### config.mk
export PLATFORM = ihp-sg13g2
export DESIGN_NAME = ex_operand_stage_flat
export DESIGN_NICKNAME = d
export VERILOG_FILES = /design/src/rtl/ex_operand_stage_pkg.sv /design/src/rtl/ex_operand_stage_if.sv /design/src/rtl/ex_operand_stage_fwd_mux.sv /design/src/rtl/ex_operand_stage.sv /design/src/flat_wrapper.sv
export SDC_FILE = /design/constraint.sdc
export NUM_CORES = 1
export LEC_CHECK = 0
export ABC_AREA = 1
export BUFFER_PORTS_ARGS = -buffer_cell sg13g2_buf_2
export CAP_MARGIN = 15
export CORE_AREA = 18 18 177 180
export DETAILED_ROUTE_END_ITERATION = 10
export DIE_AREA = 0 0 195 198
export GPL_TIMING_DRIVEN = 0
export PLACE_DENSITY = 0.81
export SYNTH_ARGS = -nofsm -noshare
export SYNTH_HDL_FRONTEND = slang
export SYNTH_SLANG_ARGS = --single-unit
### constraint.sdc
create_clock -name clk -period 1.1 [get_ports clk]
set_input_delay 0 -clock clk [delete_from_list [all_inputs] [get_ports clk]]
set_output_delay 0 -clock clk [all_outputs]
set_load 0.02 [all_outputs]
### src/rtl/ex_operand_stage_pkg.sv
// Shared core definitions for the operand stage: ALU op encodings and the
// forwarding-source select used by the bypass muxes.
package ex_operand_stage_pkg;

  localparam int XLEN = 32;
  localparam int REG_W = 5;
  localparam int OP_W = 4;

  localparam logic [OP_W-1:0] EXE_ADD_OP  = 4'd0;
  localparam logic [OP_W-1:0] EXE_SUB_OP  = 4'd1;
  localparam logic [OP_W-1:0] EXE_AND_OP  = 4'd2;
  localparam logic [OP_W-1:0] EXE_OR_OP   = 4'd3;
  localparam logic [OP_W-1:0] EXE_XOR_OP  = 4'd4;
  localparam logic [OP_W-1:0] EXE_SLL_OP  = 4'd5;
  localparam logic [OP_W-1:0] EXE_SRL_OP  = 4'd6;
  localparam logic [OP_W-1:0] EXE_SRA_OP  = 4'd7;
  localparam logic [OP_W-1:0] EXE_SLT_OP  = 4'd8;
  localparam logic [OP_W-1:0] EXE_SLTU_OP = 4'd9;

  typedef enum logic [1:0] {
    FWD_RF  = 2'd0,
    FWD_MEM = 2'd1,
    FWD_WB  = 2'd2
  } fwd_sel_e;

endpackage

### src/rtl/ex_operand_stage_if.sv
// Decode-to-execute bus of the operand stage, including producer bypass ports.
// Handshake: an instruction moves from decode when id_valid & id_ready & ~flush
// at a rising edge; ex_valid holds with its payload until ex_ready is seen high.
interface ex_operand_stage_if;
  import ex_operand_stage_pkg::*;

  logic                  id_valid;
  logic                  id_ready;
  logic [REG_W-1:0]      id_rs1;
  logic [REG_W-1:0]      id_rs2;
  logic                  id_rs1_used;
  logic                  id_rs2_used;
  logic [XLEN-1:0]       id_rs1_data;
  logic [XLEN-1:0]       id_rs2_data;
  logic [XLEN-1:0]       id_imm;
  logic [XLEN-1:0]       id_pc;
  logic                  id_use_pc;
  logic                  id_use_imm;
  logic [OP_W-1:0]       id_alu_op;
  logic [REG_W-1:0]      id_rd;
  logic                  id_rd_we;

  logic                  fwd_mem_we;
  logic                  fwd_mem_load;
  logic [REG_W-1:0]      fwd_mem_rd;
  logic [XLEN-1:0]       fwd_mem_data;
  logic                  fwd_wb_we;
  logic [REG_W-1:0]      fwd_wb_rd;
  logic [XLEN-1:0]       fwd_wb_data;

  logic                  flush;
  logic                  ex_ready;
  logic                  ex_valid;
  logic [XLEN-1:0]       ex_alu_a;
  logic [XLEN-1:0]       ex_alu_b;
  logic [OP_W-1:0]       ex_alu_op;
  logic [REG_W-1:0]      ex_rd;
  logic                  ex_rd_we;

  // Observability of the bypass decisions
  fwd_sel_e              rs1_sel;
  fwd_sel_e              rs2_sel;
  logic                  hazard;

  modport master (
    output id_valid, id_rs1, id_rs2, id_rs1_used, id_rs2_used, id_rs1_data,
           id_rs2_data, id_imm, id_pc, id_use_pc, id_use_imm, id_alu_op,
           id_rd, id_rd_we, fwd_mem_we, fwd_mem_load, fwd_mem_rd,
           fwd_mem_data, fwd_wb_we, fwd_wb_rd, fwd_wb_data, flush, ex_ready,
    input  id_ready, ex_valid, ex_alu_a, ex_alu_b, ex_alu_op, ex_rd,
           ex_rd_we, rs1_sel, rs2_sel, hazard
  );

  modport slave (
    input  id_valid, id_rs1, id_rs2, id_rs1_used, id_rs2_used, id_rs1_data,
           id_rs2_data, id_imm, id_pc, id_use_pc, id_use_imm, id_alu_op,
           id_rd, id_rd_we, fwd_mem_we, fwd_mem_load, fwd_mem_rd,
           fwd_mem_data, fwd_wb_we, fwd_wb_rd, fwd_wb_data, flush, ex_ready,
    output id_ready, ex_valid, ex_alu_a, ex_alu_b, ex_alu_op, ex_rd,
           ex_rd_we, rs1_sel, rs2_sel, hazard
  );

endinterface

### src/rtl/ex_operand_stage_fwd_mux.sv
// Bypass mux for one source register: MEM beats WB beats register file,
// and register 0 is never bypassed.
module fwd_mux
  import ex_operand_stage_pkg::*;
(
  input  logic [REG_W-1:0] rs,
  input  logic [XLEN-1:0]  rf_data,
  input  logic             mem_we,
  input  logic [REG_W-1:0] mem_rd,
  input  logic [XLEN-1:0]  mem_data,
  input  logic             wb_we,
  input  logic [REG_W-1:0] wb_rd,
  input  logic [XLEN-1:0]  wb_data,
  output logic [XLEN-1:0]  data,
  output fwd_sel_e         sel
);

  always_comb begin
    sel  = FWD_RF;
    data = rf_data;
    if (rs != '0) begin
      if (mem_we && (mem_rd == rs)) begin
        sel  = FWD_MEM;
        data = mem_data;
      end else if (wb_we && (wb_rd == rs)) begin
        sel  = FWD_WB;
        data = wb_data;
      end
    end
  end

endmodule

### src/rtl/ex_operand_stage.sv
// Operand stage between decode and execute: resolves bypassed sources,
// stalls on load-use, and registers ALU operands for the EX stage.
module ex_operand_stage
  import ex_operand_stage_pkg::*;
(
  input  logic               clk,
  input  logic               rst_n,
  ex_operand_stage_if.slave  bus
);

  logic [XLEN-1:0] rs1_val;
  logic [XLEN-1:0] rs2_val;
  logic [XLEN-1:0] op_a;
  logic [XLEN-1:0] op_b;
  logic            hazard;
  logic            transfer;
  logic            ex_valid_q;
  logic [XLEN-1:0] alu_a_q;
  logic [XLEN-1:0] alu_b_q;
  logic [OP_W-1:0] alu_op_q;
  logic [REG_W-1:0] rd_q;
  logic            rd_we_q;

  fwd_mux u_fwd_rs1 (
    .rs       (bus.id_rs1),
    .rf_data  (bus.id_rs1_data),
    .mem_we   (bus.fwd_mem_we),
    .mem_rd   (bus.fwd_mem_rd),
    .mem_data (bus.fwd_mem_data),
    .wb_we    (bus.fwd_wb_we),
    .wb_rd    (bus.fwd_wb_rd),
    .wb_data  (bus.fwd_wb_data),
    .data     (rs1_val),
    .sel      (bus.rs1_sel)
  );

  fwd_mux u_fwd_rs2 (
    .rs       (bus.id_rs2),
    .rf_data  (bus.id_rs2_data),
    .mem_we   (bus.fwd_mem_we),
    .mem_rd   (bus.fwd_mem_rd),
    .mem_data (bus.fwd_mem_data),
    .wb_we    (bus.fwd_wb_we),
    .wb_rd    (bus.fwd_wb_rd),
    .wb_data  (bus.fwd_wb_data),
    .data     (rs2_val),
    .sel      (bus.rs2_sel)
  );

  // A load in MEM has no data yet, so a dependent instruction must wait
  assign hazard = bus.fwd_mem_we && bus.fwd_mem_load && (bus.fwd_mem_rd != '0) &&
                  ((bus.id_rs1_used && (bus.id_rs1 == bus.fwd_mem_rd)) ||
                   (bus.id_rs2_used && (bus.id_rs2 == bus.fwd_mem_rd)));

  assign op_a = bus.id_use_pc  ? bus.id_pc  : rs1_val;
  assign op_b = bus.id_use_imm ? bus.id_imm : rs2_val;

  assign bus.id_ready = bus.flush || ((!ex_valid_q || bus.ex_ready) && !hazard);
  assign transfer     = bus.id_valid && bus.id_ready && !bus.flush;

  always_ff @(posedge clk) begin
    if (!rst_n) begin
      ex_valid_q <= 1'b0;
      alu_a_q    <= '0;
      alu_b_q    <= '0;
      alu_op_q   <= '0;
      rd_q       <= '0;
      rd_we_q    <= 1'b0;
    end else if (bus.flush) begin
      ex_valid_q <= 1'b0;
    end else if (transfer) begin
      ex_valid_q <= 1'b1;
      alu_a_q    <= op_a;
      alu_b_q    <= op_b;
      alu_op_q   <= bus.id_alu_op;
      rd_q       <= bus.id_rd;
      rd_we_q    <= bus.id_rd_we;
    end else if (!ex_valid_q || bus.ex_ready) begin
      ex_valid_q <= 1'b0;
    end
  end

  assign bus.hazard    = hazard;
  assign bus.ex_valid  = ex_valid_q;
  assign bus.ex_alu_a  = alu_a_q;
  assign bus.ex_alu_b  = alu_b_q;
  assign bus.ex_alu_op = alu_op_q;
  assign bus.ex_rd     = rd_q;
  assign bus.ex_rd_we  = rd_we_q;

endmodule

### src/flat_wrapper.sv
// flat-port wrapper written by rule: the top's interface ports become plain ports
module ex_operand_stage_flat import ex_operand_stage_pkg::*;
  (clk, rst_n, bus_id_valid, bus_id_rs1, bus_id_rs2, bus_id_rs1_used, bus_id_rs2_used, bus_id_rs1_data, bus_id_rs2_data, bus_id_imm, bus_id_pc, bus_id_use_pc, bus_id_use_imm, bus_id_alu_op, bus_id_rd, bus_id_rd_we, bus_fwd_mem_we, bus_fwd_mem_load, bus_fwd_mem_rd, bus_fwd_mem_data, bus_fwd_wb_we, bus_fwd_wb_rd, bus_fwd_wb_data, bus_flush, bus_ex_ready, bus_id_ready, bus_ex_valid, bus_ex_alu_a, bus_ex_alu_b, bus_ex_alu_op, bus_ex_rd, bus_ex_rd_we, bus_rs1_sel, bus_rs2_sel, bus_hazard);
  ex_operand_stage_if bus_i ();
  input  logic clk;
  input  logic rst_n;
  input wire logic [$bits(bus_i.id_valid)-1:0] bus_id_valid;
  input wire logic [$bits(bus_i.id_rs1)-1:0] bus_id_rs1;
  input wire logic [$bits(bus_i.id_rs2)-1:0] bus_id_rs2;
  input wire logic [$bits(bus_i.id_rs1_used)-1:0] bus_id_rs1_used;
  input wire logic [$bits(bus_i.id_rs2_used)-1:0] bus_id_rs2_used;
  input wire logic [$bits(bus_i.id_rs1_data)-1:0] bus_id_rs1_data;
  input wire logic [$bits(bus_i.id_rs2_data)-1:0] bus_id_rs2_data;
  input wire logic [$bits(bus_i.id_imm)-1:0] bus_id_imm;
  input wire logic [$bits(bus_i.id_pc)-1:0] bus_id_pc;
  input wire logic [$bits(bus_i.id_use_pc)-1:0] bus_id_use_pc;
  input wire logic [$bits(bus_i.id_use_imm)-1:0] bus_id_use_imm;
  input wire logic [$bits(bus_i.id_alu_op)-1:0] bus_id_alu_op;
  input wire logic [$bits(bus_i.id_rd)-1:0] bus_id_rd;
  input wire logic [$bits(bus_i.id_rd_we)-1:0] bus_id_rd_we;
  input wire logic [$bits(bus_i.fwd_mem_we)-1:0] bus_fwd_mem_we;
  input wire logic [$bits(bus_i.fwd_mem_load)-1:0] bus_fwd_mem_load;
  input wire logic [$bits(bus_i.fwd_mem_rd)-1:0] bus_fwd_mem_rd;
  input wire logic [$bits(bus_i.fwd_mem_data)-1:0] bus_fwd_mem_data;
  input wire logic [$bits(bus_i.fwd_wb_we)-1:0] bus_fwd_wb_we;
  input wire logic [$bits(bus_i.fwd_wb_rd)-1:0] bus_fwd_wb_rd;
  input wire logic [$bits(bus_i.fwd_wb_data)-1:0] bus_fwd_wb_data;
  input wire logic [$bits(bus_i.flush)-1:0] bus_flush;
  input wire logic [$bits(bus_i.ex_ready)-1:0] bus_ex_ready;
  output wire logic [$bits(bus_i.id_ready)-1:0] bus_id_ready;
  output wire logic [$bits(bus_i.ex_valid)-1:0] bus_ex_valid;
  output wire logic [$bits(bus_i.ex_alu_a)-1:0] bus_ex_alu_a;
  output wire logic [$bits(bus_i.ex_alu_b)-1:0] bus_ex_alu_b;
  output wire logic [$bits(bus_i.ex_alu_op)-1:0] bus_ex_alu_op;
  output wire logic [$bits(bus_i.ex_rd)-1:0] bus_ex_rd;
  output wire logic [$bits(bus_i.ex_rd_we)-1:0] bus_ex_rd_we;
  output wire logic [$bits(bus_i.rs1_sel)-1:0] bus_rs1_sel;
  output wire logic [$bits(bus_i.rs2_sel)-1:0] bus_rs2_sel;
  output wire logic [$bits(bus_i.hazard)-1:0] bus_hazard;
  assign bus_i.id_valid = bus_id_valid;
  assign bus_i.id_rs1 = bus_id_rs1;
  assign bus_i.id_rs2 = bus_id_rs2;
  assign bus_i.id_rs1_used = bus_id_rs1_used;
  assign bus_i.id_rs2_used = bus_id_rs2_used;
  assign bus_i.id_rs1_data = bus_id_rs1_data;
  assign bus_i.id_rs2_data = bus_id_rs2_data;
  assign bus_i.id_imm = bus_id_imm;
  assign bus_i.id_pc = bus_id_pc;
  assign bus_i.id_use_pc = bus_id_use_pc;
  assign bus_i.id_use_imm = bus_id_use_imm;
  assign bus_i.id_alu_op = bus_id_alu_op;
  assign bus_i.id_rd = bus_id_rd;
  assign bus_i.id_rd_we = bus_id_rd_we;
  assign bus_i.fwd_mem_we = bus_fwd_mem_we;
  assign bus_i.fwd_mem_load = bus_fwd_mem_load;
  assign bus_i.fwd_mem_rd = bus_fwd_mem_rd;
  assign bus_i.fwd_mem_data = bus_fwd_mem_data;
  assign bus_i.fwd_wb_we = bus_fwd_wb_we;
  assign bus_i.fwd_wb_rd = bus_fwd_wb_rd;
  assign bus_i.fwd_wb_data = bus_fwd_wb_data;
  assign bus_i.flush = bus_flush;
  assign bus_i.ex_ready = bus_ex_ready;
  assign bus_id_ready = bus_i.id_ready;
  assign bus_ex_valid = bus_i.ex_valid;
  assign bus_ex_alu_a = bus_i.ex_alu_a;
  assign bus_ex_alu_b = bus_i.ex_alu_b;
  assign bus_ex_alu_op = bus_i.ex_alu_op;
  assign bus_ex_rd = bus_i.ex_rd;
  assign bus_ex_rd_we = bus_i.ex_rd_we;
  assign bus_rs1_sel = bus_i.rs1_sel;
  assign bus_rs2_sel = bus_i.rs2_sel;
  assign bus_hazard = bus_i.hazard;
  ex_operand_stage u_core (.clk(clk), .rst_n(rst_n), .bus(bus_i));
endmodule
### ihp-sg13g2_excerpts/config.mk
# Some lines of ihp-sg13g2/config.mk
# The design's config.mk overrides what is set with ?=.
export DONT_USE_CELLS += \
sg13g2_lgcp_1 \
sg13g2_sighold \
sg13g2_slgcp_1 \
sg13g2_dfrbp_2
export CORE_MARGIN ?= 17.5
export PLACE_DENSITY ?= 0.65
export MIN_ROUTING_LAYER    ?= Metal2
export MAX_ROUTING_LAYER    ?= Metal5
### ihp-sg13g2_excerpts/tech.lef
# Some lines of ihp-sg13g2/lef/sg13g2_tech.lef
LAYER Metal1
  TYPE ROUTING ;
  DIRECTION HORIZONTAL ;
  PITCH 0.42 ;
  WIDTH 0.16 ;
END Metal1
LAYER Metal2
  TYPE ROUTING ;
  DIRECTION VERTICAL ;
  PITCH 0.48 ;
  WIDTH 0.20 ;
END Metal2
LAYER Metal3
  TYPE ROUTING ;
  DIRECTION HORIZONTAL ;
  PITCH 0.42 ;
  WIDTH 0.20 ;
END Metal3
LAYER Metal4
  TYPE ROUTING ;
  DIRECTION VERTICAL ;
  PITCH 0.48 ;
  WIDTH 0.20 ;
END Metal4
LAYER Metal5
  TYPE ROUTING ;
  DIRECTION HORIZONTAL ;
  PITCH 0.42 ;
  WIDTH 0.20 ;
END Metal5
# Some lines of ihp-sg13g2/lef/sg13g2_stdcell.lef
SITE CoreSite
  CLASS CORE ;
  SIZE 0.48 BY 3.78 ;
END CoreSite
### ihp-sg13g2_excerpts/setRC.tcl
# Some lines of ihp-sg13g2/setRC.tcl
# kohm/um and pF/um, for estimates until the routed wires are extracted.
set_layer_rc -layer Metal2 -resistance 2.53519E-03 -capacitance 1.69121E-04
set_layer_rc -layer Metal3 -resistance 1.54329E-03 -capacitance 1.82832E-04
set_layer_rc -layer Metal4 -resistance 6.31424E-04 -capacitance 1.66454E-04
set_layer_rc -layer Metal5 -resistance 6.84051E-04 -capacitance 8.57431E-05
set_wire_rc -signal -resistance 2.07259E-03 -capacitance 1.73072E-04
set_wire_rc -clock -resistance 2.48603E-03 -capacitance 1.44812E-04
### ihp-sg13g2_excerpts/cells.lib
/* An excerpt, not the whole library; the values are those that the flow read. Cells: for some kinds
   of gate, the type with the most total area after synthesis of the first run. It also covers part
   of the worst setup path after synthesis of the first run. Some of that path's arcs have their
   delay table, with only the index points near the path's slews and loads. Other cells, attributes
   and tables are omitted. */
/* ihp-sg13g2/lib/sg13g2_stdcell_typ_1p20V_25C.lib */
library (sg13g2_stdcell_typ_1p20V_25C) {
  delay_model : table_lookup;
  capacitive_load_unit (1,pf);
  leakage_power_unit : "1pW";
  time_unit : "1ns";
  voltage_unit : "1V";
  input_threshold_pct_fall : 50;
  input_threshold_pct_rise : 50;
  nom_temperature : 25;
  nom_voltage : 1.2;
  output_threshold_pct_fall : 50;
  output_threshold_pct_rise : 50;
  slew_lower_threshold_pct_fall : 20;
  slew_lower_threshold_pct_rise : 20;
  slew_upper_threshold_pct_fall : 80;
  slew_upper_threshold_pct_rise : 80;
  operating_conditions (sg13g2_stdcell_typ_1p20V_25C) {
    process : 1;
    temperature : 25;
    voltage : 1.2;
  }
  lu_table_template (TIMING_DELAY_7x7ds1) {
    variable_1 : input_net_transition;
    variable_2 : total_output_net_capacitance;
  }
  cell (sg13g2_a21oi_1) {
    area : 9.072;
    pin (Y) {
      direction : "output";
      function : "!((A1*A2)+B1)";
      max_capacitance : 0.3;
      timing () {
        related_pin : "A1";
        timing_sense : negative_unate;
        timing_type : combinational;
        cell_rise (TIMING_DELAY_7x7ds1) {
          index_1 ("0.0186, 0.0966");
          index_2 ("0.001, 0.0234, 0.039");
          values ( \
            "0.0469102, 0.178703, 0.268736", \
            "0.0726478, 0.211162, 0.301619" \
          );
        }
      }
    }
    pin (A1) {
      direction : "input";
      capacitance : 0.00301392;
    }
    pin (A2) {
      direction : "input";
      capacitance : 0.00304949;
    }
    pin (B1) {
      direction : "input";
      capacitance : 0.00287829;
    }
  }
  cell (sg13g2_buf_8) {
    area : 23.5872;
    pin (X) {
      direction : "output";
      function : "A";
      max_capacitance : 2.4;
      timing () {
        related_pin : "A";
        timing_sense : positive_unate;
        timing_type : combinational;
        cell_fall (TIMING_DELAY_7x7ds1) {
          index_1 ("0.0186, 0.0966, 0.174");
          index_2 ("0.001, 0.1872");
          values ( \
            "0.0630408, 0.128584", \
            "0.100198, 0.166951", \
            "0.124937, 0.193854" \
          );
        }
      }
    }
    pin (A) {
      direction : "input";
      capacitance : 0.00856578;
    }
  }
  cell (sg13g2_dfrbpq_1) {
    area : 48.9888;
    cell_leakage_power : 510.516;
    pin (Q) {
      direction : "output";
      function : "IQ";
      max_capacitance : 0.3;
      timing () {
        related_pin : "CLK";
        timing_sense : non_unate;
        timing_type : rising_edge;
        cell_fall (TIMING_DELAY_7x7ds1) {
          index_1 ("0.0186, 0.0966, 0.174");
          index_2 ("0.001, 0.0234");
          values ( \
            "0.154285, 0.209118", \
            "0.191894, 0.246853", \
            "0.217177, 0.272107" \
          );
        }
      }
    }
    pin (CLK) {
      direction : "input";
      capacitance : 0.00276968;
    }
    pin (D) {
      direction : "input";
      capacitance : 0.00141962;
    }
    pin (RESET_B) {
      direction : "input";
      capacitance : 0.00508666;
    }
    ff (IQ,IQN) {
      clear : "RESET_B'";
      clocked_on : "CLK";
      next_state : "D";
    }
  }
  cell (sg13g2_nand2_1) {
    area : 7.2576;
    cell_leakage_power : 81.2456;
    pin (Y) {
      direction : "output";
      function : "!(A*B)";
      max_capacitance : 0.3;
    }
    pin (A) {
      direction : "input";
      capacitance : 0.00288593;
    }
    pin (B) {
      direction : "input";
      capacitance : 0.00297812;
    }
  }
  cell (sg13g2_nand2b_1) {
    area : 9.072;
    pin (Y) {
      direction : "output";
      function : "!(!A_N*B)";
      max_capacitance : 0.3;
      timing () {
        related_pin : "B";
        timing_sense : negative_unate;
        timing_type : combinational;
        cell_rise (TIMING_DELAY_7x7ds1) {
          index_1 ("0.0186, 0.0966");
          index_2 ("0.001, 0.0234, 0.039");
          values ( \
            "0.0261567, 0.0904872, 0.133911", \
            "0.0523392, 0.133828, 0.178331" \
          );
        }
      }
    }
    pin (A_N) {
      direction : "input";
      capacitance : 0.00224218;
    }
    pin (B) {
      direction : "input";
      capacitance : 0.00302537;
    }
  }
  cell (sg13g2_nor2_1) {
    area : 7.2576;
    cell_leakage_power : 82.9235;
    pin (Y) {
      direction : "output";
      function : "!(A+B)";
      max_capacitance : 0.3;
      timing () {
        related_pin : "B";
        timing_sense : negative_unate;
        timing_type : combinational;
        cell_rise (TIMING_DELAY_7x7ds1) {
          index_1 ("0.0186, 0.0966, 0.174");
          index_2 ("0.001, 0.0234");
          values ( \
            "0.0354437, 0.167884", \
            "0.0583183, 0.203188", \
            "0.0706742, 0.236449" \
          );
        }
      }
    }
    pin (A) {
      direction : "input";
      capacitance : 0.00304068;
    }
    pin (B) {
      direction : "input";
      capacitance : 0.00291906;
    }
  }
}
Word level (Yosys, flattened, before mapping)
Cells that the tools add are included.
{"block": "classes", "eq_ne": 6, "n_mux": 16, "bitwise_logic": 2, "reduce_logical": 24}
{"operator": "$mux 32", "n": 8}
{"operator": "$eq 5x5->1", "n": 6}
{"operator": "$reduce_bool 5->1", "n": 3}
{"operator": "$logic_and 1x1->1", "n": 12}
{"operator": "$mux 2", "n": 6}
{"operator": "$logic_not 1->1", "n": 3}
{"operator": "$logic_or 1x1->1", "n": 3}
{"operator": "$mux 1", "n": 2}
{"operator": "$not 1->1", "n": 2}
{"operator": "$reduce_and 2->1", "n": 1}
{"operator": "$reduce_bool 2->1", "n": 1}
{"operator": "$reduce_or 2->1", "n": 1}
{"block": "word_totals", "regBits": 75, "in_bits": 234, "output_inout_bits": 81, "word_cells": 54}

Longest topological paths before layout
Gate-level depths: netlist of the first run.
{"block": "depth", "depth_word": 10, "ltp_mapped": 14, "ltp_nobuf": 13}

Modules after synthesis
Synthesis of the first run repeated with hierarchy kept, for this count alone.
{"block": "hier_totals", "cells_unflattened": 1153, "hier_area_um2": 13103.6}
{"module": "ex_operand_stage", "instances": 1, "cells_per_inst": 685, "area_per_inst_um2": 8796.2, "seq_area_each_um2": 3674.2}
{"module": "fwd_mux", "instances": 2, "cells_per_inst": 234, "area_per_inst_um2": 2153.7, "seq_area_each_um2": 0.0}

Least setup slack after synthesis of the first run
No wires, ideal clock.
{"block": "synth_path", "path_kind": "flip-flop to flip-flop", "from": "register u_core.ex_valid_q (netlist: u_core.bus.ex_valid)", "to": "register u_core.alu_a_q[12] (netlist: u_core.bus.ex_alu_a[12])", "arrival_ps": 929, "t_required_ps": 974, "path_slack_ps": 45, "path_stages_with_launch": 10, "n_path_buf": 4, "synth_period_minus_slack_ps": 1055, "cell_sequence": "dfrbpq_1 > nand2b_1 > buf_1 > nand3_1 > buf_2 > buf_16 > buf_8 > nor2_1 > nand2_1 > a21oi_1"}
{"block": "synth_between", "elab_chain_len": 7}
{"item": "start: declaration", "line": "ex_operand_stage.sv:17", "source": "logic ex_valid_q;"}
{"item": "start signal: assignment", "line": "ex_operand_stage.sv:63", "source": "ex_valid_q <= 1'b0;"}
{"item": "start signal: assignment", "line": "ex_operand_stage.sv:70", "source": "ex_valid_q <= 1'b0;"}
{"item": "start signal: assignment", "line": "ex_operand_stage.sv:72", "source": "ex_valid_q <= 1'b1;"}
{"item": "$logic_not 1->1", "line": "ex_operand_stage.sv:58", "source": "assign bus.id_ready = bus.flush || ((!ex_valid_q || bus.ex_ready) && !hazard);"}
{"item": "$logic_or 1x1->1", "line": "ex_operand_stage.sv:58"}
{"item": "$logic_and 1x1->1", "line": "ex_operand_stage.sv:58"}
{"item": "$logic_or 1x1->1", "line": "ex_operand_stage.sv:58"}
{"item": "$logic_and 1x1->1 (2 in a row)", "line": "ex_operand_stage.sv:59", "source": "assign transfer = bus.id_valid && bus.id_ready && !bus.flush;"}
{"item": "$reduce_and 2->1 (no line)"}
{"item": "end signal: assignment", "line": "ex_operand_stage.sv:73", "source": "alu_a_q <= op_a;"}
{"item": "end: declaration", "line": "ex_operand_stage.sv:18", "source": "logic [XLEN-1:0] alu_a_q;"}
Every way passes these cells.
A chain may end at the register's enable or synchronous reset.

Final worst setup path of the first run
{"block": "layout_path", "from": "input bus_id_rs1[4]", "to": "register u_core.alu_b_q[2] (netlist: u_core.bus.ex_alu_b[2])"}
{"block": "layout_between", "elab_chain_len": 10}
{"item": "start: declaration", "line": "flat_wrapper.sv:8", "source": "input wire logic [$bits(bus_i.id_rs1)-1:0] bus_id_rs1;"}
{"item": "$eq 5x5->1", "line": "ex_operand_stage.sv:52", "source": "((bus.id_rs1_used && (bus.id_rs1 == bus.fwd_mem_rd)) ||"}
{"item": "$logic_and 1x1->1", "line": "ex_operand_stage.sv:52"}
{"item": "$logic_or 1x1->1", "line": "ex_operand_stage.sv:52"}
{"item": "$logic_and 1x1->1", "line": "ex_operand_stage.sv:51", "source": "assign hazard = bus.fwd_mem_we && bus.fwd_mem_load && (bus.fwd_mem_rd != '0) &&"}
{"item": "$logic_not 1->1", "line": "ex_operand_stage.sv:58"}
{"item": "$logic_and 1x1->1", "line": "ex_operand_stage.sv:58"}
{"item": "$logic_or 1x1->1", "line": "ex_operand_stage.sv:58"}
{"item": "$logic_and 1x1->1 (2 in a row)", "line": "ex_operand_stage.sv:59"}
{"item": "$reduce_and 2->1 (no line)"}
{"item": "end signal: assignment", "line": "ex_operand_stage.sv:74", "source": "alu_b_q <= op_b;"}
{"item": "end: declaration", "line": "ex_operand_stage.sv:19", "source": "logic [XLEN-1:0] alu_b_q;"}
Every way passes these cells.

Cells and area after synthesis of the first run, for the excerpt's cell types
{"cell_type": "dfrbpq_1", "n": 75, "area_um2": 3674.2}
{"cell_type": "nand2_1", "n": 233, "area_um2": 1691.0}
{"cell_type": "nor2_1", "n": 198, "area_um2": 1437.0}
{"cell_type": "a21oi_1", "n": 77, "area_um2": 698.5}
{"cell_type": "buf_8", "n": 17, "area_um2": 401.0}
{"cell_type": "nand2b_1", "n": 10, "area_um2": 90.7}
{"cell_type": "types not in the excerpt (21)", "n": 355, "area_um2": 3177.0}
{"cell_type": "all cells", "n": 965, "area_um2": 11169.4}

Worst setup path after synthesis of the first run, arc by arc
No wires, ideal clock.
{"block": "synth_path_start", "path_kind": "flip-flop to flip-flop", "launch_clk_at_ns": 0.0000}
{"cell_type": "dfrbpq_1", "pins": "CLK -> Q", "edge_in_out": "rise -> fall", "input_transition_ns": 0.0000, "fanout": 2, "load_pF": 0.0229, "arc_delay_ns": 0.1989}
{"cell_type": "nand2b_1", "pins": "B -> Y", "edge_in_out": "fall -> rise", "input_transition_ns": 0.0773, "fanout": 1, "load_pF": 0.0023, "arc_delay_ns": 0.0503}
{"cell_type": "buf_1", "pins": "A -> X", "edge_in_out": "rise -> rise", "input_transition_ns": 0.0361, "fanout": 10, "load_pF": 0.0303, "arc_delay_ns": 0.1421}
{"cell_type": "nand3_1", "pins": "B -> Y", "edge_in_out": "rise -> fall", "input_transition_ns": 0.1314, "fanout": 1, "load_pF": 0.0026, "arc_delay_ns": 0.0976}
{"cell_type": "buf_2", "pins": "A -> X", "edge_in_out": "fall -> fall", "input_transition_ns": 0.0599, "fanout": 2, "load_pF": 0.0252, "arc_delay_ns": 0.1131}
{"cell_type": "buf_16", "pins": "A -> X", "edge_in_out": "fall -> fall", "input_transition_ns": 0.0516, "fanout": 10, "load_pF": 0.0842, "arc_delay_ns": 0.0937}
{"cell_type": "buf_8", "pins": "A -> X", "edge_in_out": "fall -> fall", "input_transition_ns": 0.0325, "fanout": 10, "load_pF": 0.0340, "arc_delay_ns": 0.0813}
{"cell_type": "nor2_1", "pins": "B -> Y", "edge_in_out": "fall -> rise", "input_transition_ns": 0.0287, "fanout": 1, "load_pF": 0.0029, "arc_delay_ns": 0.0499}
{"cell_type": "nand2_1", "pins": "A -> Y", "edge_in_out": "rise -> fall", "input_transition_ns": 0.0448, "fanout": 1, "load_pF": 0.0030, "arc_delay_ns": 0.0470}
{"cell_type": "a21oi_1", "pins": "A1 -> Y", "edge_in_out": "fall -> rise", "input_transition_ns": 0.0349, "fanout": 1, "load_pF": 0.0014, "arc_delay_ns": 0.0547}
{"block": "synth_capture", "arrival_ns": 0.9287, "t_required_ns": 0.9738, "path_slack_ns": 0.0452}

==> results of run 1 <==
[worst paths after layout]
path | start | to | slack, ns | depth (start not counted)
hold / removal | bus_id_rs1_data[28] | u_core.bus.ex_alu_a[28] | 0.01 | 5
setup / recovery | bus_id_rs1[4] | u_core.bus.ex_alu_b[2] | -0.1 | 17
hold reg to reg | u_core.bus.ex_alu_a[12] | u_core.bus.ex_alu_a[12] | 0.30 | 2
setup reg to reg | u_core.bus.ex_valid | u_core.bus.ex_alu_b[2] | -0.08 | 10
[layout make-up]
class                           instances  area [µm²]
Multi-Input combinational cell        759        6780
Inverter                               62         341
Timing Repair Buffer                  504        6040
Clock buffer                           17         749
Tie cell                               75         544
Buffer                                 65        1030
Sequential cell                        75        3680
Clock inverter                          5        27.2
Fill cell                            1061        5960
[stage by stage]
| step | setup WS (ns) | power (µW) | hold WS (ns) |
|---|---|---|---|
| detailed placement | -1.11 | 5350 | 0.198 |
| CTS | -0.0914 | 8900 | 0.000254 |
| global placement | -0.265 | 5270 | 0.189 |
| floorplan | 0.0452 | 4670 | 0.107 |
| finish | -0.0979 | 9150 | 0.0135 |
| global route | -0.210 | 9400 | 0.00734 |
[cells in the mapped netlist (all sizes together) (2+ instances only)]
cell | number | area (µm²)
a21oi | 77 | 699
buf | 68 | 882
dfrbpq | 75 | 3670
inv | 62 | 341
nand2 | 237 | 1730
nand2b | 10 | 90.7
nand3 | 124 | 1120
nand3b | 2 | 25.4
nand4 | 8 | 87.1
nor2 | 203 | 1490
nor2b | 43 | 415
nor3 | 23 | 223
o21ai | 15 | 136
xnor2 | 9 | 131
xor2 | 6 | 87.1
[sequential cells by signal, summed over array words and instances (netlist names)]
| signal | count |
|---|---|
| u_core.bus.ex_rd | 5 |
| u_core.bus.ex_valid | 1 |
| u_core.bus.ex_alu_op | 4 |
| u_core.bus.ex_rd_we | 1 |
| u_core.bus.ex_alu_b | 32 |
| u_core.bus.ex_alu_a | 32 |
[kinds of logic (layout without fill, tap and decap cells)]
logic type | count (synthesis) | in the layout | synth area share
AOI/OAI and AO/OA | 92 | 92 | 0.0747
and+or+nand+nor | 652 | 652 | 0.467
other | 1 | 75 | 0.000650
buffers and inverters | 130 | 653 | 0.109
xor gates and xnor gates | 15 | 15 | 0.0195
DFF | 75 | 75 | 0.329
[layer usage]
layer   vias up  part of all wire
Metal2     4264              0.49
Metal3      644              0.42
Metal1     4240                 -
Metal5        -            0.0020
Metal4       18             0.091
[power by group through the flow]
stage / logic [µW] / registers, µW / clock network, µW
2_1_floorplan: 630 / 4040 / 0
3_3_place_gp: 1310 / 3960 / 0
3_5_place_dp: 1390 / 3960 / 0
4_1_cts: 1740 / 3930 / 3230
5_1_grt: 2090 / 3950 / 3370
6_report: 1970 / 3940 / 3230
[worst min-delay path, cell delays in order]
cell	delay [ns]
buf_2	0.06
nand3_1	0.04
nand3_1	0.09
nand2_2	0.04
a21oi_2	0.05
[repair_timing]
item                       4_1_cts  5_1_grt
hold endpoints to repair        63        3
hold buffers                    84        4
resized for setup              139      117
setup buffers                   26       22
setup endpoints to repair       77       76
pin swaps                       27       50
==> run_results.csv, run 1 <==
group,metric,value,unit
place,place_congestion,0.616,
logic_synthesis,netlist_area,11200,µm²
layout,layoutNonFillerInstCount,1562,
place,port_buffers,312,
logic_synthesis,avgSynthCellArea,11.6,µm²
die,initial_core_util,0.444,
layout,final_cell_area,19200,µm²
die,design.die.area,38600,µm²
sta,fmax,835,MHz
die,die_h,198,µm
die,ioPinCount,315,
sta,final_max_slew_viol_count,0,
sta,fin_crit_sh,1.09,
power_and_ir_drop,power.density,477,nW/µm²
logic_synthesis,syn_inst,965,
layout,layout-drive-gt1-share,0.359,
layout,final_common_cell,"buf_2",
power_and_ir_drop,p_int,7100,µW
layout,synthToLayoutAreaGrowth,71.8,%
critical_path,cpPeakStageDelay,0.12,ns
global_route,grt_pass1_wl,67500,µm
critical_path,cp-start-kind,"input pin",
global_route,gr-max-usage-layer,"Metal2",
route,via_per_inst,5.87,
logic_synthesis,synth_warnings,1,
clock_tree,clockRootBuffer,"buf_8",
outcome,outcome,"finished, violations left",
logic_synthesis,ys.flop_type,"dfrbpq_1",
critical_path,path_cells,"buf_2, xnor2_1, nand2_2, inv_1, nand3_1, nand2_1, nand2_2, buf_8, nand3_1, buf_4, buf_16, buf_16, buf_16, buf_16, nor2_1, nand2_1, a21oi_1",
sta,period_needed,1.20,ns
critical_path,end_kind,"flop",
critical_path,crit_slowest_cell,"buf_4",
route,drt_pass1_iterations,5,
clock_tree,clk_pin_slew,0.03,ns
clock_tree,numCtsBuffers,17,
global_route,grt_pass1_vias,8565,
min_path,hp-class,"input pin to flop",
power_and_ir_drop,p_sw,2050,µW
die,nWellTaps,0,
clock_tree,clkLatencyLatePin,0.31,ns
critical_path,cp_top_family,"buffers and inverters",
power_and_ir_drop,combPwrFrac,0.216,
global_route,grt_use_metal2,0.408,
logic_synthesis,ys_seq_area_frac,0.329,
route,metal3WireLength,20400,µm
power_and_ir_drop,pwr-share-clk,0.353,
sta,setup_viol,50,
place,dp.cells,1416,
sta,rsz0062_at_grt,"true",
global_route,track_usage,0.160,
global_route,metal4_usage,0.0155,
sta,fin_worst_skew,0.0133,ns
route,metal4WireLength,4410,µm
power_and_ir_drop,leakagePower,0.572,µW
layout,finish.utilization,0.763,
critical_path,crit_type,"input pin to flop",
sta,worstMarginPinSlew,0.281,ns
place,placed_area,15000,µm²
clock_tree,htreeDepth,4,
critical_path,required,1.27,ns
route,routed_wl,48600,µm
die,die-width,195,µm
layout,final_net_count,1793,
layout,final_cell_mix,"buf_2, nand2_1, nor2_1",
route,final_antenna_net_count,0,
global_route,grt_max_degree,17,
route,dr_total_vias,9166,
critical_path,critPathMaxFanout,8,
sta,finalHoldViolCount,0,
power_and_ir_drop,p_sw_frac,0.224,
sta,setup_slack,-0.0979,ns
route,metal2Wirelength,23800,µm
sta,final.setup.tns,-1.80,ns
route,drc,0,
global_route,gr-total-overflow,0,
die,coreArea,25100,µm²
logic_synthesis,ys_ff_latch,75,
global_route,grt_antenna_before_repair,0,
global_route,grtUsagemetal3,0.238,
run,cap_violations,0,
logic_synthesis,synth_cell_types,27,
power_and_ir_drop,p_seq_frac,0.431,
place,dp_hpwl,35200,µm
route,first_iter_violations,769,
clock_tree,clock_sinks,75,
sta,maxSlewHeadroom,0.888,
critical_path,critPathArrivalTime,1.36,ns
layout,diodes,0,
outcome,violations,"fanout limit, setup timing",
route,wl_per_cell,31.1,µm
clock_tree,cts_buffer_depth,2,
critical_path,crit_top_cell,"buf_16",
critical_path,critical_path_buf_inv_count,8,
die,num_rows,42,
clock_tree,tritoncts,"built",
power_and_ir_drop,ir_drop,15.2,mV
sta,drv_fanout,1,
Note: power is estimated with default switching activity, not from simulation.
==> run 2: changes to the inputs <==
--- a/config.mk
+++ b/config.mk
@@ -8,11 +8,11 @@
 export ABC_AREA = 1
 export BUFFER_PORTS_ARGS = -buffer_cell sg13g2_buf_2
 export CAP_MARGIN = 15
-export CORE_AREA = 18 18 177 180
+export CORE_AREA = 18 18 231 234
 export DETAILED_ROUTE_END_ITERATION = 10
-export DIE_AREA = 0 0 195 198
+export DIE_AREA = 0 0 249 252
 export GPL_TIMING_DRIVEN = 0
-export PLACE_DENSITY = 0.81
+export PLACE_DENSITY = 0.51
 export SYNTH_ARGS = -nofsm -noshare
 export SYNTH_HDL_FRONTEND = slang
 export SYNTH_SLANG_ARGS = --single-unit
==> run 2 against run 1 <==
Net effect:
- the run still ends with fanout limit, setup timing unresolved
- design area up 0.72%
- maximum frequency down 1.9%
- sequential cell count unchanged
- count of clock-buffer cells in the layout unchanged
- critical path depth is 6 lower
- sequential share of layout area down 0.14 points
- clock power hardly changed
- cell count grew 0.77%
- register-to-register slack worse by 0.04 ns
- non-clock buffer count grew 12
- critical endpoint is now u_core.bus.ex_rd[2]
- largest power group unchanged
- highest routed layer unchanged
==> run_results.csv, run 2 (synthesis results as in run 1) <==
group,metric,value,unit
outcome,outcome,"finished, violations left",
outcome,violations,"fanout limit, setup timing",
layout,fillers,2943,
sta,fmax,819,MHz
global_route,grt_max_degree,17,
clock_tree,numCtsBuffers,17,
layout,synthToLayoutAreaGrowth,73.0,%
layout,final_net_count,1805,
sta,maxSlewHeadroom,0.892,
layout,multi_input_area,6850,µm²
sta,whs,0.0175,ns
min_path,hp-class,"input pin to flop",
layout,finish.utilization,0.429,
sta,worstMarginPinSlew,0.270,ns
sta,setup_viol,69,
place,dp_slack,-1.25,ns
clock_tree,clockRootBuffer,"buf_8",
global_route,track_usage,0.105,
global_route,grt_antenna_before_repair,0,
sta,final_max_slew_viol_count,0,
clock_tree,clkLatencyLatePin,0.30,ns
layout,regArea,3680,µm²
power_and_ir_drop,leakagePower,1.74,µW
global_route,grt_pass1_wl,70600,µm
sta,period_needed,1.22,ns
critical_path,regToRegStartpoint,"u_core.bus.ex_valid",
route,wl_per_cell,32.7,µm
run,cap_violations,0,
route,final_antenna_net_count,0,
route,routed_wl,51400,µm
place,port_buffers,312,
layout,final_cell_mix,"buf_2, nand2_1, nor2_1",
critical_path,critPathArrivalTime,1.40,ns
global_route,grt_pass1_vias,8640,
route,dr_total_vias,8347,
sta,setup_slack,-0.122,ns
die,num_rows,56,
clock_tree,tritoncts,"built",
critical_path,crit_type,"flop to flop",
route,via_per_inst,5.30,
critical_path,critPathLaunch,"u_core.bus.ex_valid",
die,coreArea,45000,µm²
die,design.die.area,62700,µm²
route,first_iter_violations,490,
power_and_ir_drop,ir_drop,14.4,mV
clock_tree,htreeDepth,4,
place,dp_hpwl,41500,µm
clock_tree,cts_buffer_depth,2,
min_path,hp-start,"bus_id_rs2_data[0]",
place,placed_area,15000,µm²
clock_tree,clock_sinks,75,
critical_path,end_kind,"flop",
place,place_congestion,0.583,
layout,diodes,0,
layout,final_cell_area,19300,µm²
critical_path,required,1.27,ns
sta,rsz0062_at_grt,"true",
die,die_h,252,µm
die,nWellTaps,0,
route,drc,0,
global_route,gr-total-overflow,0,
layout,final_common_cell,"buf_2",
clock_tree,clk_pin_slew,0.03,ns
critical_path,critPathMaxFanout,8,
die,die-width,249,µm
critical_path,cp-start-kind,"flop",
power_and_ir_drop,power.density,475,nW/µm²
sta,fin_worst_skew,0.00357,ns
sta,fin_crit_sh,1.11,
sta,final.setup.tns,-5.35,ns
die,ioPinCount,315,
layout,layout-drive-gt1-share,0.370,
sta,drv_fanout,1,
die,initial_core_util,0.248,
route,drt_pass1_iterations,5,
sta,finalHoldViolCount,0,
run 2: layout make-up:
cell class | instances | area share
multi-input cells | 759 | 0.354
repair buffers | 516 | 0.320
flip-flops and latches | 75 | 0.190
plain buffers | 65 | 0.0494
clock buffers | 17 | 0.0388
tie cells | 75 | 0.0282
inverters | 62 | 0.0177
clock inverters | 5 | 0.00141
run 2: path summary, 6_finish.rpt:
kind                                                to  slack [ns]  cells past startpoint
worst max register to register     u_core.bus.ex_rd[2]       -0.12                     11
worst min-delay path            u_core.bus.ex_alu_b[0]        0.02                      5
worst min register to register     u_core.bus.ex_rd_we        0.29                      2
worst max-delay path               u_core.bus.ex_rd[2]       -0.12                     11
run 2: what timing repair did:
item / 4_1_cts / 5_1_grt
hold endpoints to repair: 69 / 0
gates resized for setup: 151 / 113
setup endpoints to repair: 78 / 77
hold buffers: 99 / 0
setup buffers: 31 / 14
pin swaps: 29 / 29
run 2: power breakdown:
| group | internal (µW) | switching (µW) |
|---|---|---|
| clock network | 2190 | 1070 |
| logic | 1030 | 954 |
| registers | 3880 | 49.5 |
| total | 7100 | 2070 |
run 2: stage by stage:
step	std cells	total power [µW]
after detailed placement	1416	5410
after global routing	1574	9540
after CTS	1563	9150
after floorplan	1039	4670
final	1574	9180
after global placement	1351	5350
run 2: critical path: stages, from the launching register on:
cell and delay (ns):
dfrbpq_2 0.19, nand2b_2 0.06, buf_8 0.08, nand3_1 0.09, buf_2 0.14, buf_16 0.09, buf_16 0.09, buf_16 0.08
buf_16 0.08, buf_16 0.07, buf_16 0.08, a21oi_2 0.05
run 2: routing by layer:
metal   wire length, µm  track usage  vias to the layer above
Metal5                2            0                        -
Metal3            23500        0.176                      206
Metal4             1900      0.00272                        4
Metal1                -            -                     4264
Metal2            26000        0.247                     3873
